`config.mk`:
```
export PLATFORM = asap7
export DESIGN_NAME = sseg_mux_driver
export DESIGN_NICKNAME = d
export VERILOG_FILES = /design/src/rtl/sseg_mux_driver.sv
export SDC_FILE = /design/constraint.sdc
export NUM_CORES = 1
export LEC_CHECK = 0
export ABC_AREA = 0
export BUFFER_PORTS_ARGS = -buffer_cell BUFx3_ASAP7_75t_R
export CAP_MARGIN = 30
export CORE_MARGIN = 1
export CORE_UTILIZATION = 53
export CORNER = BC
export CTS_CLUSTER_SIZE = 14
export DETAILED_ROUTE_END_ITERATION = 8
export PLACE_DENSITY = 0.83
export SETUP_SLACK_MARGIN = 10.0
export SYNTH_ARGS = -nofsm -noshare
export SYNTH_HDL_FRONTEND = slang
export SYNTH_HIERARCHICAL = 1
export SYNTH_MINIMUM_KEEP_SIZE = 0
export SYNTH_SLANG_ARGS = --single-unit
```
`constraint.sdc`:
```
# times in ps, capacitances in fF
create_clock -name clk -period 380 [get_ports clk]
set_input_delay 76 -clock clk [delete_from_list [all_inputs] [get_ports clk]]
set_output_delay 76 -clock clk [all_outputs]
set_load 0.5 [all_outputs]
```
`src/rtl/sseg_mux_driver.sv`:
```
// Multiplexed seven-segment driver: NUM_BANKS displays share one digit scan, with PWM
// brightness, dead-time anti-ghosting, per-digit blank/blink and frame-aligned double buffering.

module sseg_bank_drv #(
  parameter int D     = 4,
  parameter int DIG_W = 2
) (
  input  logic             clk,
  input  logic             reset_n,
  input  logic [DIG_W-1:0] digit_idx,
  input  logic             anode_on,
  input  logic             blink_phase,
  input  logic [D*7-1:0]   seg_pat,
  input  logic [D-1:0]     dp,
  input  logic [D-1:0]     blank,
  input  logic [D-1:0]     blink,
  output logic [D-1:0]     an,
  output logic [7:0]       seg
);
  logic         vis;
  logic [6:0]   pat;
  logic [D-1:0] an_nxt;
  logic [7:0]   seg_nxt;

  always_comb begin
    pat     = seg_pat[int'(digit_idx)*7 +: 7];
    vis     = anode_on && !blank[digit_idx] && !(blink[digit_idx] && blink_phase);
    an_nxt  = '1;
    seg_nxt = 8'hFF;
    if (vis) begin
      an_nxt[digit_idx] = 1'b0;
      seg_nxt           = {~dp[digit_idx], pat};
    end
  end

  always_ff @(posedge clk or negedge reset_n) begin
    if (!reset_n) begin
      an  <= '1;
      seg <= 8'hFF;
    end else begin
      an  <= an_nxt;
      seg <= seg_nxt;
    end
  end
endmodule

module sseg_mux_driver #(
  parameter int NUM_BANKS       = 2,
  parameter int DIGITS_PER_BANK = 4,
  parameter int CLK_HZ          = 100_000_000,
  parameter int DIGIT_HZ        = 1_000,
  parameter int BRIGHT_W        = 4,
  parameter int BLINK_FRAMES    = 256
) (
  input  logic                                   clk,
  input  logic                                   reset_n,
  input  logic [NUM_BANKS*DIGITS_PER_BANK*7-1:0] seg_in,
  input  logic [NUM_BANKS*DIGITS_PER_BANK-1:0]   dp_in,
  input  logic [NUM_BANKS*DIGITS_PER_BANK-1:0]   blank_in,
  input  logic [NUM_BANKS*DIGITS_PER_BANK-1:0]   blink_in,
  input  logic                                   update_req,
  input  logic [BRIGHT_W-1:0]                    brightness,
  output logic                                   update_ack,
  output logic                                   frame_start,
  output logic [NUM_BANKS*DIGITS_PER_BANK-1:0]   an,
  output logic [NUM_BANKS*8-1:0]                 seg
);
  localparam int N         = NUM_BANKS*DIGITS_PER_BANK;
  localparam int D         = DIGITS_PER_BANK;
  localparam int SUB_TICKS = CLK_HZ/(DIGIT_HZ*(2**BRIGHT_W));
  localparam int SUB_W     = (SUB_TICKS > 1) ? $clog2(SUB_TICKS) : 1;
  localparam int DIG_W     = $clog2(D);
  localparam int BLK_W     = (BLINK_FRAMES > 1) ? $clog2(BLINK_FRAMES) : 1;
  localparam logic [SUB_W-1:0]    SUB_MAX = SUB_W'(SUB_TICKS-1);
  localparam logic [BRIGHT_W-1:0] PH_MAX  = '1;
  localparam logic [DIG_W-1:0]    DIG_MAX = DIG_W'(D-1);
  localparam logic [BLK_W-1:0]    BLK_MAX = BLK_W'(BLINK_FRAMES-1);

  typedef struct packed {
    logic [N*7-1:0] seg;
    logic [N-1:0]   dp;
    logic [N-1:0]   blank;
    logic [N-1:0]   blink;
  } digset_t;

  logic [SUB_W-1:0]    sub_cnt;
  logic [BRIGHT_W-1:0] pwm_phase;
  logic [DIG_W-1:0]    digit_idx;
  logic [BLK_W-1:0]    blk_cnt;
  logic                blink_phase;
  logic                boundary;
  logic                anode_on;
  digset_t             pend, act;
  logic                pend_vld;

  assign boundary = (sub_cnt == SUB_MAX) && (pwm_phase == PH_MAX) && (digit_idx == DIG_MAX);
  // Phase 0 of every slot is dead time so the previous digit's anode is off before the next turns on.
  assign anode_on = (pwm_phase != '0) && (pwm_phase <= brightness);

  always_ff @(posedge clk or negedge reset_n) begin
    if (!reset_n) begin
      sub_cnt     <= '0;
      pwm_phase   <= '0;
      digit_idx   <= '0;
      blk_cnt     <= '0;
      blink_phase <= 1'b0;
    end else begin
      if (sub_cnt == SUB_MAX) begin
        sub_cnt <= '0;
        if (pwm_phase == PH_MAX) begin
          pwm_phase <= '0;
          digit_idx <= (digit_idx == DIG_MAX) ? '0 : digit_idx + 1'b1;
        end else begin
          pwm_phase <= pwm_phase + 1'b1;
        end
      end else begin
        sub_cnt <= sub_cnt + 1'b1;
      end
      if (boundary) begin
        if (blk_cnt == BLK_MAX) begin
          blk_cnt     <= '0;
          blink_phase <= ~blink_phase;
        end else begin
          blk_cnt <= blk_cnt + 1'b1;
        end
      end
    end
  end

  // Commit uses the pre-edge pending set; a req on the boundary cycle refills pending for next frame.
  always_ff @(posedge clk or negedge reset_n) begin
    if (!reset_n) begin
      act         <= '{seg: '1, dp: '0, blank: '1, blink: '0};
      pend        <= '0;
      pend_vld    <= 1'b0;
      update_ack  <= 1'b0;
      frame_start <= 1'b0;
    end else begin
      if (boundary && pend_vld) act <= pend;
      if (update_req) begin
        pend     <= '{seg: seg_in, dp: dp_in, blank: blank_in, blink: blink_in};
        pend_vld <= 1'b1;
      end else if (boundary) begin
        pend_vld <= 1'b0;
      end
      update_ack  <= boundary && pend_vld;
      frame_start <= boundary;
    end
  end

  for (genvar b = 0; b < NUM_BANKS; b++) begin : g_bank
    sseg_bank_drv #(.D(D), .DIG_W(DIG_W)) u_bank (
      .clk         (clk),
      .reset_n     (reset_n),
      .digit_idx   (digit_idx),
      .anode_on    (anode_on),
      .blink_phase (blink_phase),
      .seg_pat     (act.seg[b*D*7 +: D*7]),
      .dp          (act.dp[b*D +: D]),
      .blank       (act.blank[b*D +: D]),
      .blink       (act.blink[b*D +: D]),
      .an          (an[b*D +: D]),
      .seg         (seg[b*8 +: 8])
    );
  end
endmodule

```
Yosys cells after proc, flatten, opt, wreduce, memory -nomap -nowiden
Cells that the tools add are included.

storage, ports and cells
  bits in registers = 215
  output and inout bits = 26
  word-level logic and storage cells = 81

operators by class
  add/sub/neg operators = 4
  multipliers = 1
  $lt $le $gt $ge = 3
  equal/unequal tests = 4
  shifts and indexed selects = 2
  multiplexer cells = 24
  bitwise gates (word level) = 4
  reduce and logical (&&, ||, !) cells = 19

operator list
  operator               number
  $shiftx 28x32->7       2
  $mux 8                 3
  $add 13x1->13 const B  1
  $eq 13x13->1 const B   1
  $mux 13                1
  $bmux 1 s2             6
  $mux 4                 3
  $logic_and 1x1->1      11
  $mux 1                 9
  $add 8x1->8 const B    1
  $eq 8x8->1 const B     1
  $mul 2x3->5 const B    1
  $add 4x1->4 const B    1
  $eq 4x4->1 const B     1
  $le 4x4->1             1
  $logic_not 1->1        4
  $not 4->4              1
  $reduce_and 2->1       2
  $reduce_bool 4->1      1
  $lt 2x3->1 const B     1
  $not 1->1              3
  $add 2x1->2 const B    1
  $demux 1 s2            1
  $eq 2x2->1 const B     1
  3 further kinds        3

Depth between registers and ports, before layout
Gate-level depths: netlist (run 1).

  word-level depth = 6
  gate-level depth with buffers = 9
  mapped depth without buffers = 8

Modules after synthesis
The synthesis (run 1) kept the hierarchy.

by module, submodules not included
  module           instances  cells an instance  area an instance (um^2)
  sseg_mux_driver  1          836                126.015
  sseg_bank_drv    2          114                12.845

Worst setup path after synthesis (run 1)
Ideal clock, no wire load.

  path kind = input -> register
  start = input port brightness[0]
  end = register g_bank[0].u_bank.seg[7]
  library setup time = 6.0 ps
  arrival = 259.7 ps
  setup slack = 114.3 ps
  stages = 9
  buffers on the path = 1
  cells stage by stage = OR2x2 > MAJx2 > MAJx2 > AO32x1 > INVx1 > OR4x1 > AO33x2 > BUFx6f > OR4x1

between the ends
  word-level cells in the longest chain between the ends = 5

ends and longest elaborated chain
  element                          line  source
  from (decl)                      62    input logic [BRIGHT_W-1:0] brightness,
  $le 4x4->1                       98    assign anode_on = (pwm_phase != '0) && (pwm_phase <= brightness);
  $logic_and 1x1->1                98
  via anode_on                     92    logic anode_on;
  $logic_and 1x1->1 (2 in a row)   27    vis = anode_on && !blank[digit_idx] && !(blink[digit_idx] && blink_phase);
  $mux 8                           30    if (vis) begin
  via g_bank[0].u_bank.seg_nxt[7]  23    logic [7:0] seg_nxt;
  to (signal assigned)             42    seg <= seg_nxt;
  to (decl)                        18    output logic [7:0] seg

The timed path passes the listed nets, and every way through them passes these cells.
A chain may end at the register's enable or synchronous reset.

Worst setup path in the final report (run 1)
  start = register pwm_phase[0]
  end = register g_bank[1].u_bank.an[0]

between the ends
  word-level cells in the longest chain between the ends = 5

ends and longest elaborated chain
  element                                          line  source
  from (decl)                                      87    logic [BRIGHT_W-1:0] pwm_phase;
  from (signal assigned)                           114   pwm_phase <= pwm_phase + 1'b1;
  $le 4x4->1 or $reduce_bool 4->1 (tied branches)  98
  $logic_and 1x1->1 *                              98
  via anode_on                                     92
  $logic_and 1x1->1 * (2 in a row)                 27
  $mux 4 *                                         30
  via g_bank[1].u_bank.an_nxt[0]                   22    logic [D-1:0] an_nxt;
  to (signal assigned)                             41    an <= an_nxt;
  to (decl)                                        17    output logic [D-1:0] an,

Mark *: on every way through the listed nets, which the timed path passes. The rest lies on a longest branch.

==> results.json, run 1 <==
{
  "cts_resized": 0,
  "fillCellCount": 1419,
  "hpwl_um": 1940,
  "drc": 0,
  "multi_input_area_um2": 53.1,
  "power_leakage_nw": 87.8,
  "regArea_um2": 81.5,
  "layout-drive-gt1-share_pct": 24.5,
  "core_area_um2": 282,
  "ys.flop_type": "DFFASRHQNx1",
  "cts_hold_buffers": 0,
  "die_h_um": 18.9,
  "syn-cell-area_um2": 152,
  "rsz0062_at_grt": "no",
  "via_per_inst": 6.73,
  "worstSetupPathType": "reg -> reg",
  "first_iter_violations": 334,
  "ys_seq_area_share_pct": 53.7,
  "io_buffers": 112,
  "cts.path.max_buffers": 3,
  "cts_buffers": 25,
  "vias": 10100,
  "ys.warnings.count": 34,
  "grt_usage_pct": 9.43,
  "hp-class": "in -> async",
  "fin_skew_ps": 4.93,
  "grt_pass1_vias": 9198,
  "ys_top_cells_by_count": "INVx1 (239), DFFASRHQNx1 (215), OR4x1 (100)",
  "fin_nets": 1446,
  "yosysTopAreaCellShare_pct": 53.7,
  "diodes": 0,
  "wl_um": 2790,
  "finalHoldViolations": 0,
  "initial_core_util_pct": 53.8,
  "grt_pass1_wl_um": 4530,
  "wl_per_cell_um": 1.86,
  "syn_inst": 1064,
  "slowest_stage": "DFFASRHQNx1",
  "core.rowCount": 62,
  "max_slew_margin_pct": 45.9,
  "grt.overflow.total": 0,
  "cts.sinks": 215,
  "path_cells": "OR2x2 -> MAJx2 -> MAJx2 -> AO32x1 -> INVx1 -> OR4x1 -> AO33x2 -> OR4x1",
  "yosysTopAreaCell": "DFFASRHQNx1",
  "start_kind": "register",
  "die_x_um": 18.9,
  "dr.pass1.iters": 6,
  "ir_worst_vdd_mv": 2.78,
  "gp_congestion": 0.544,
  "fin_tns_setup_ps": 0,
  "clkTransAtPathRegs_ps": 12,
  "period_share_pct": 71.0,
  "slew_viol_final": 0,
  "io-pin-count": 113,
  "maxCapViolCount": 0,
  "slowest_delay_ps": 56,
  "required_ps": 443,
  "ys_ff_latch": 215,
  "synth_cell_types": 31,
  "cts_tree": "done",
  "htreeDepth": 1,
  "root_buffer": "BUFx4",
  "worstMarginPinSlew_ps": 173,
  "post-cts-setup-buffer-count": 0,
  "clk_latency_ps": 71,
  "period_minus_slack_ps": 270,
  "yosysMostFrequentCell": "INVx1",
  "worstSetupEndpointType": "register",
  "syn_to_final_growth_pct": 16.3,
  "crit_fanout": 12,
  "status": "complete, no violations",
  "finalPower_mw": 1.49,
  "ant_nets": 0,
  "cp_data_arrival_time_ps": 332,
  "powerDensity_nw_per_um2": 8460,
  "setup_viol": 0,
  "fmax_ghz": 3.71,
  "synth.area.top_cells": "DFFASRHQNx1 (54%), INVx1 (6.9%), OR4x1 (6.7%)",
  "async_flop_share_pct": 100,
  "grt_max_degree": 67,
  "syn_area_per_cell_um2": 0.143,
  "die_area_um2": 358
}
[routing by layer]
layer	vias up	global-route usage [%]	wire, um
M4	96	1.82	299
M5	0	2.41	105
M3	708	19.1	1380
M1	3781	-	-
M6	0	0	0
M2	5483	23.2	1000
M7	-	0	0
[path summary, 6_finish.rpt]
path | from | to | slack, ps | cells past startpoint
max | pwm_phase[0] | g_bank[1].u_bank/an[0] | 110 | 8
min | reset_n | pend[72] | 12 | 1
max reg2reg | pwm_phase[0] | g_bank[1].u_bank/an[0] | 110 | 8
min reg2reg | pend[50] | pend[50] | 49 | 2
max in group asynchronous | reset_n | act[11] | 237 | 2
min in group clk | blank_in[1] | pend[9] | 16 | 2
[power by group]
group | total [mW] | switching [mW] | internal, mW
Clock | 0.724 | 0.296 | 0.428
Combinational | 0.138 | 0.0798 | 0.0585
Sequential | 0.630 | 0.0232 | 0.607
Total | 1.49 | 0.399 | 1.09
[metrics by stage]
stage                     util (%)  hold WS [ps]  cell area [um2]  worst slack, ps  cells
after floorplan                  -          28.3              161              114   1276
after global placement        60.2          48.9              170             96.4   1456
after detailed placement      60.2          48.7              170             94.1   1456
after CTS                     62.5          12.6              176              112   1497
after global routing          62.5          9.70              176              103   1497
final                         62.5          11.6              176              110   1497
[worst max-delay path: cells and delay by family (launching register included)]
family                   cells  cell delay (ps)
AO/OA/AOI/OAI                2               73
adder cells (fa/ha/maj)      2               35
AND/OR/NAND/NOR              3               80
buffers and inverters        1               13
flip-flops                   1               56
[cell usage in the layout (no fill, tap or decap), types with 2 or more instances in the layout]
cell	synthesis	routed
INVx1	239	238
OA21x2	82	82
OR4x1	100	100
OA211x2	32	32
MAJx2	2	2
INVx3	0	3
OAI21x1	2	2
NAND2x1	41	41
BUFx2	49	3
AO21x1	85	85
AND2x2	10	10
BUFx4	0	3
BUFx6f	14	8
AO33x2	2	2
DFFASRHQNx1	215	215
NOR2x1	97	97
OR5x1	6	5
BUFx3	2	120
BUFx12	0	3
XOR2x2	15	15
XNOR2x2	6	6
OR3x1	27	26
AND3x1	8	8
TIEHIx1	3	215
OR2x2	9	9
AO211x2	2	2
BUFx8	0	29
AND5x1	2	2
[flip-flops by register name, indices dropped and copies added, names as in the netlist]
register,flops
pwm_phase,4
sub_cnt,13
blk_cnt,8
digit_idx,2
blink_phase,1
act,80
frame_start,1
pend_vld,1
g_bank.u_bank/an,8
g_bank.u_bank/seg,16
update_ack,1
pend,80
[area by class of cell]
cell class | count | area share (%)
inverters | 239 | 5.94
repair buffers | 129 | 6.68
well taps | 124 | 2.05
clock inverters | 3 | 0.124
tie cells | 215 | 5.33
flip-flops and latches | 215 | 46.2
multi-input cells | 534 | 30.1
clock buffers | 38 | 3.57
[cell families after synthesis]
logic type               Yosys count  synth area share, %
buffers and inverters            312                 11.3
AND/OR/NAND/NOR                  304                 18.8
flip-flops                       215                 53.7
AO/OA/AOI/OAI                    207                 13.7
XOR/XNOR                          21                 2.22
other                              3               0.0865
adder cells (fa/ha/maj)            2                0.173
Note: power is estimated with default switching activity, not from simulation.
==> run 2: changes to the inputs <==
--- a/config.mk
+++ b/config.mk
@@ -13,7 +13,7 @@
 export CORNER = BC
 export CTS_CLUSTER_SIZE = 14
 export DETAILED_ROUTE_END_ITERATION = 8
-export PLACE_DENSITY = 0.83
+export PLACE_DENSITY = 0.86
 export SETUP_SLACK_MARGIN = 10.0
 export SYNTH_ARGS = -nofsm -noshare
 export SYNTH_HDL_FRONTEND = slang
==> constraint.sdc (replaced) <==
# times in ps, capacitances in fF
create_clock -name clk -period 230 [get_ports clk]
set_input_delay 46 -clock clk [delete_from_list [all_inputs] [get_ports clk]]
set_output_delay 46 -clock clk [all_outputs]
set_load 0.5 [all_outputs]
==> run 2 against run 1 <==
Effect of this change:
- the run now ends with negative setup slack unresolved
- utilization grew 7.6 points
- routed wire length increased by 21%
- die area unchanged
- clock power increased by 67%
- clock skew grew 0.58 ps
- setup slack got worse by 130 ps
==> results.json, run 2 (synthesis gave the netlist of run 1 again) <==
{
  "status": "finished, violations left",
  "violations": "negative setup slack",
  "fmax_ghz": 4.07,
  "initial_core_util_pct": 53.8,
  "crit_fanout": 6,
  "hpwl_um": 2040,
  "grt_max_degree": 39,
  "slew_viol_final": 0,
  "wl_um": 3370,
  "io-pin-count": 113,
  "ant_nets": 0,
  "grt_pass1_vias": 10600,
  "slowest_delay_ps": 45,
  "rsz0062_at_grt": "yes",
  "layout_setup_ws_ps": -15.4,
  "powerDensity_nw_per_um2": 12900,
  "placed_cell_area_um2": 173,
  "clkTransAtPathRegs_ps": 13,
  "wl_per_cell_um": 1.95,
  "power_leakage_nw": 110,
  "design_area_um2": 198,
  "path_cells": "OR2x2 -> MAJx2 -> MAJx2 -> AO32x2 -> INVx2 -> OR4x1 -> AO33x2 -> OR4x1",
  "clkPwrFrac_pct": 47.5,
  "core.rowCount": 62,
  "maxCapViolCount": 0,
  "required_ps": 295,
  "die_area_um2": 358,
  "combPwrFrac_pct": 11.7,
  "die_h_um": 18.9,
  "p_int_mw": 1.85,
  "core_area_um2": 282,
  "p_sw_share_pct": 27.3,
  "largestRegisters": "act: 80 flops, pend: 80 flops, g_bank.u_bank/seg: 16 flops",
  "start_kind": "register",
  "final_common_cell": "INVx1",
  "ir_worst_vdd_mv": 5.32,
  "cts_buffers": 26,
  "first_iter_violations": 390,
  "via_per_inst": 6.70,
  "startpoint": "pwm_phase[0]",
  "holdWs_ps": 5.73,
  "fillCellCount": 1185,
  "holdCritStartpoint": "seg_in[20]",
  "finalHoldViolations": 0,
  "diodes": 0,
  "cp_data_arrival_time_ps": 310,
  "grt_usage_pct": 11.0,
  "max_slew_margin_pct": 66.8,
  "fin_skew_ps": 5.51,
  "p_seq_share_pct": 40.8,
  "switching_power_mw": 0.697,
  "worstSetupEndpointType": "register",
  "cts_tree": "done",
  "mostFrequentLayoutCells": "INVx1 (236), DFFASRHQNx1 (215), TIEHIx1 (215), BUFx2 (171), BUFx3 (153)",
  "cts.sinks": 215,
  "multi_input_area_um2": 53.4,
  "dr.pass1.iters": 4,
  "slowest_stage": "DFFASRHQNx1",
  "io_buffers": 112,
  "r2r-start": "pwm_phase[0]",
  "grt.overflow.total": 0,
  "utilization_pct": 70.1,
  "hp-class": "in -> reg",
  "die_x_um": 18.9,
  "drc": 0,
  "worstSetupPathType": "reg -> reg",
  "gp_congestion": 0.545,
  "grt_pass1_wl_um": 5240,
  "cts.path.max_buffers": 3,
  "vias": 11600,
  "layout-drive-gt1-share_pct": 35.6,
  "period_share_pct": 107,
  "regArea_um2": 81.5,
  "worstMarginPinSlew_ps": 106,
  "clk_latency_ps": 72,
  "root_buffer": "BUFx4",
  "fin_nets": 1675,
  "syn_to_final_growth_pct": 30.4,
  "setup_viol": 68,
  "htreeDepth": 1,
  "period_minus_slack_ps": 245
}
## run 2: changes by cell type in the layout (fill, tap and decap cells not counted), moves of 2 or more
cell / delta
BUFx4f: +2
BUFx2: +168
INVx2: +2
BUFx12: -2
BUFx12f: +14
BUFx3: +33
INVx3: -3
BUFx6f: +14
INVx1: -2
AO33x2: +2
## run 2: final timing paths
check | endpoint | slack (ps) | depth (start not counted)
setup / recovery | g_bank[1].u_bank/an[2] | -15 | 8
hold / removal | pend[44] | 6 | 5
setup reg to reg | g_bank[1].u_bank/an[2] | -15 | 8
hold reg to reg | pend[50] | 49 | 2
max in group asynchronous | act[11] | 122 | 4
min in group asynchronous | act[35] | 10 | 3
## run 2: repair_timing
action	4_1_cts	5_1_grt
setup buffers	15	9
hold endpoints to repair	104	0
hold buffers	161	0
cloned	8	7
endpoints found under the setup margin	106	110
pin swaps	20	23
resized for setup	19	24
## run 2: layout make-up
cell class	count	share of cell area [%]
Clock buffer	43	3.26
Clock inverter	2	0.221
Inverter	239	5.31
Multi-Input combinational cell	536	27.0
Sequential cell	215	41.2
Tap cell	124	1.83
Tie cell	215	4.75
Timing Repair Buffer	355	16.4
## run 2: critical path: cells and delay by family (launching register included)
kind	cells	cell delay, ps
and+or+nand+nor	3	78
AOI/OAI and AO/OA	2	67
DFF	1	45
adders and majority gates	2	36
buffers and inverters	1	8
## run 2: stage by stage
step | setup slack [ps] | total power, mW | instances | TNS (ps)
after CTS | -7.48 | 2.54 | 1714 | -99.6
after global routing | -16.5 | 2.61 | 1729 | -692
final | -15.4 | 2.55 | 1729 | -588
after detailed placement | -22.7 | 1.29 | 1485 | -462
after global placement | -21.0 | 1.29 | 1485 | -433
after floorplan | -17.2 | 1.19 | 1276 | -297
## run 2: power by group through the flow
stage / Combinational, mW / Sequential (mW) / Clock, mW
after floorplan: 0.138 / 1.06 / 0
after global placement: 0.229 / 1.06 / 0
after detailed placement: 0.231 / 1.06 / 0
after CTS: 0.293 / 1.04 / 1.21
after global routing: 0.314 / 1.04 / 1.25
final: 0.299 / 1.04 / 1.21
## run 2: metal layers
layer	wire, um	track usage (%)	part of all wire [%]	vias up
M1	-	-	-	4252
M2	1050	25.2	31	6241
M3	1770	23.8	53	986
M4	444	2.22	13	102
M5	101	2.46	3.0	0
M6	0	0	0	0
M7	0	0	0	-
==> run 3: changes to the inputs <==
--- a/config.mk
+++ b/config.mk
@@ -9,12 +9,14 @@
 export BUFFER_PORTS_ARGS = -buffer_cell BUFx3_ASAP7_75t_R
 export CAP_MARGIN = 30
 export CORE_MARGIN = 1
-export CORE_UTILIZATION = 53
+export CORE_UTILIZATION = 30
 export CORNER = BC
 export CTS_CLUSTER_SIZE = 14
 export DETAILED_ROUTE_END_ITERATION = 8
-export PLACE_DENSITY = 0.86
+export HOLD_SLACK_MARGIN = 6.0
+export PLACE_DENSITY = 0.59
 export SETUP_SLACK_MARGIN = 10.0
+export SLEW_MARGIN = 20
 export SYNTH_ARGS = -nofsm -noshare
 export SYNTH_HDL_FRONTEND = slang
 export SYNTH_HIERARCHICAL = 1
==> run 3 against run 2 <==
Effect of this change:
- the flow still finishes with violations (negative setup slack)
- largest cell class unchanged
- fmax up 0.80%
- critical endpoint is now g_bank[1].u_bank/an[0]
- setup slack better by 1.9 ps
- routed wire length up 6.8%
- global-route usage down 4.2 points
- final area about the same
- clock power about the same
- final cell count up 0.64%
- register-to-register slack better by 2 ps
- sequential power about the same
==> results.json, run 3 (synthesis gave the netlist of run 1 again) <==
{
  "via_per_inst": 6.40,
  "period_share_pct": 106,
  "p_sw_share_pct": 28.0,
  "clkTransAtPathRegs_ps": 11,
  "holdPathEnd": "pend[44]",
  "status": "finished, violations left",
  "ant_nets": 0,
  "clkPwrFrac_pct": 48.1,
  "fin_tns_setup_ps": -237,
  "violations": "negative setup slack",
  "grt_usage_pct": 6.79,
  "rsz0062_at_grt": "yes",
  "fin_skew_ps": 7.12,
  "clk_latency_ps": 68,
  "cp_data_arrival_time_ps": 300,
  "drc": 0,
  "finalHoldViolations": 0,
  "pre_cts_ws_ps": -27.2,
  "holdPathStages": 5,
  "cts.sinks": 215,
  "core_area_um2": 496,
  "slew_viol_final": 0,
  "hp-class": "in -> reg",
  "start_kind": "register",
  "dr.pass1.iters": 4,
  "largestRegisters": "act: 80 flops, pend: 80 flops, g_bank.u_bank/seg: 16 flops",
  "cts_tree": "done",
  "setup_viol": 29,
  "worstMarginPinSlew_ps": 95.9,
  "path_buf_inv": 1,
  "die_area_um2": 600,
  "hpwl_um": 2270,
  "powerDensity_nw_per_um2": 13000,
  "combPwrFrac_pct": 11.4,
  "core.rowCount": 82,
  "reg2reg_slack_ps": -14,
  "fmax_ghz": 4.11,
  "layout_setup_ws_ps": -13.5,
  "die_x_um": 24.5,
  "grt.overflow.total": 0,
  "holdCritStartpoint": "seg_in[20]",
  "crit_fanout": 6,
  "cts.path.max_buffers": 3,
  "power_leakage_nw": 110,
  "layout-drive-gt1-share_pct": 34.5,
  "crit_cells": 8,
  "worstSetupPathType": "reg -> reg",
  "htreeDepth": 1,
  "r2r-start": "pwm_phase[0]",
  "path_cells": "OR2x2 -> MAJx2 -> MAJx2 -> AO32x2 -> INVx2 -> OR4x1 -> AO33x2 -> OR4x1",
  "io_buffers": 112,
  "max_slew_margin_pct": 70.0,
  "die_h_um": 24.5,
  "grt_max_degree": 46,
  "gp_congestion": 0.535,
  "period_minus_slack_ps": 244,
  "wl_um": 3600,
  "r2r_end": "g_bank[1].u_bank/an[0]",
  "root_buffer": "BUFx8",
  "first_iter_violations": 223,
  "syn_to_final_growth_pct": 30.3,
  "grt_pass1_vias": 10300,
  "final_common_cell": "INVx1",
  "vias": 11100,
  "p_int_mw": 1.86,
  "required_ps": 287,
  "slowest_delay_ps": 42,
  "initial_core_util_pct": 30.6,
  "mostFrequentLayoutCells": "INVx1 (236), DFFASRHQNx1 (215), TIEHIx1 (215), BUFx2 (162), BUFx3 (142)",
  "switching_power_mw": 0.722,
  "cp_top_family": "simple AND/OR/NAND/NOR gates",
  "maxCapViolCount": 0,
  "ir_worst_vdd_mv": 6.77,
  "cts_buffers": 19,
  "utilization_pct": 39.8,
  "grt_pass1_wl_um": 5310,
  "wl_per_cell_um": 2.07,
  "fin_nets": 1662,
  "r2r_cells": 8,
  "p_seq_share_pct": 40.5,
  "worstSetupEndpointType": "register",
  "diodes": 0,
  "io-pin-count": 113,
  "slowest_stage": "DFFASRHQNx1",
  "finalPower_mw": 2.58
}
run 3: changes by cell type in the layout (fill, tap and decap cells not counted), sizes merged:
| cell | change |
|---|---|
| BUF | -30 |
| OR3 | +1 |
run 3: per-stage QoR:
stage               instances  hold WS, ps  instance area, um2
CTS                      1701         6.40                 192
global placement         1515         49.2                 173
detailed placement       1515         48.7                 173
floorplan                1276         20.2                 161
global route             1740         8.11                 198
finish                   1740         10.6                 198
run 3: how the worst max path moves through the flow:
stage | start | endpoint
after global routing | pwm_phase[0] | g_bank[1].u_bank/an[2]
after global placement | brightness[0] | g_bank[1].u_bank/an[0]
after floorplan | pwm_phase[0] | g_bank[0].u_bank/seg[7]
after CTS | pwm_phase[0] | g_bank[1].u_bank/an[2]
final | pwm_phase[0] | g_bank[1].u_bank/an[0]
after detailed placement | brightness[0] | g_bank[1].u_bank/an[0]
run 3: routing by layer:
metal | vias up | wire length [um] | track usage (%)
M1 | 4212 | - | -
M2 | 6248 | 1500 | 16.9
M3 | 600 | 1710 | 13.4
M4 | 72 | 298 | 1.67
M5 | 0 | 90 | 1.25
M6 | 0 | 0 | 0
M7 | - | 0 | 0
run 3: layout make-up:
cell class | instances | area (um2)
multi-input combinational | 537 | 53.6
tie | 215 | 9.40
clock buffer | 20 | 5.73
clock inverter | 2 | 0.467
tap | 164 | 4.78
fill | 2494 | 298
inverter | 239 | 10.5
timing repair buffer | 348 | 31.7
sequential | 215 | 81.5
run 3: worst register-to-register path, stage delays in order (launching register included):
cell and delay [ps]:
DFFASRHQNx1 42, OR2x2 18, MAJx2 19, MAJx2 17, AO32x2 30, INVx2 12
OR4x1 30, AO33x2 39, OR4x1 28
run 3: timing repair:
action,CTS,global route
hold buffers,160,1
resized for setup,8,60
gates cloned,2,19
hold endpoints to repair,98,1
setup buffers,2,20
endpoints found under the setup margin,66,100
pin swaps,20,71
run 3: power groups by stage:
| stage | clock network [mW] | logic (mW) | registers (mW) |
|---|---|---|---|
| finish | 1.24 | 0.295 | 1.04 |
| global route | 1.30 | 0.314 | 1.05 |
| CTS | 1.26 | 0.295 | 1.04 |
| detailed placement | 0 | 0.233 | 1.06 |
| global placement | 0 | 0.232 | 1.06 |
| floorplan | 0 | 0.138 | 1.06 |
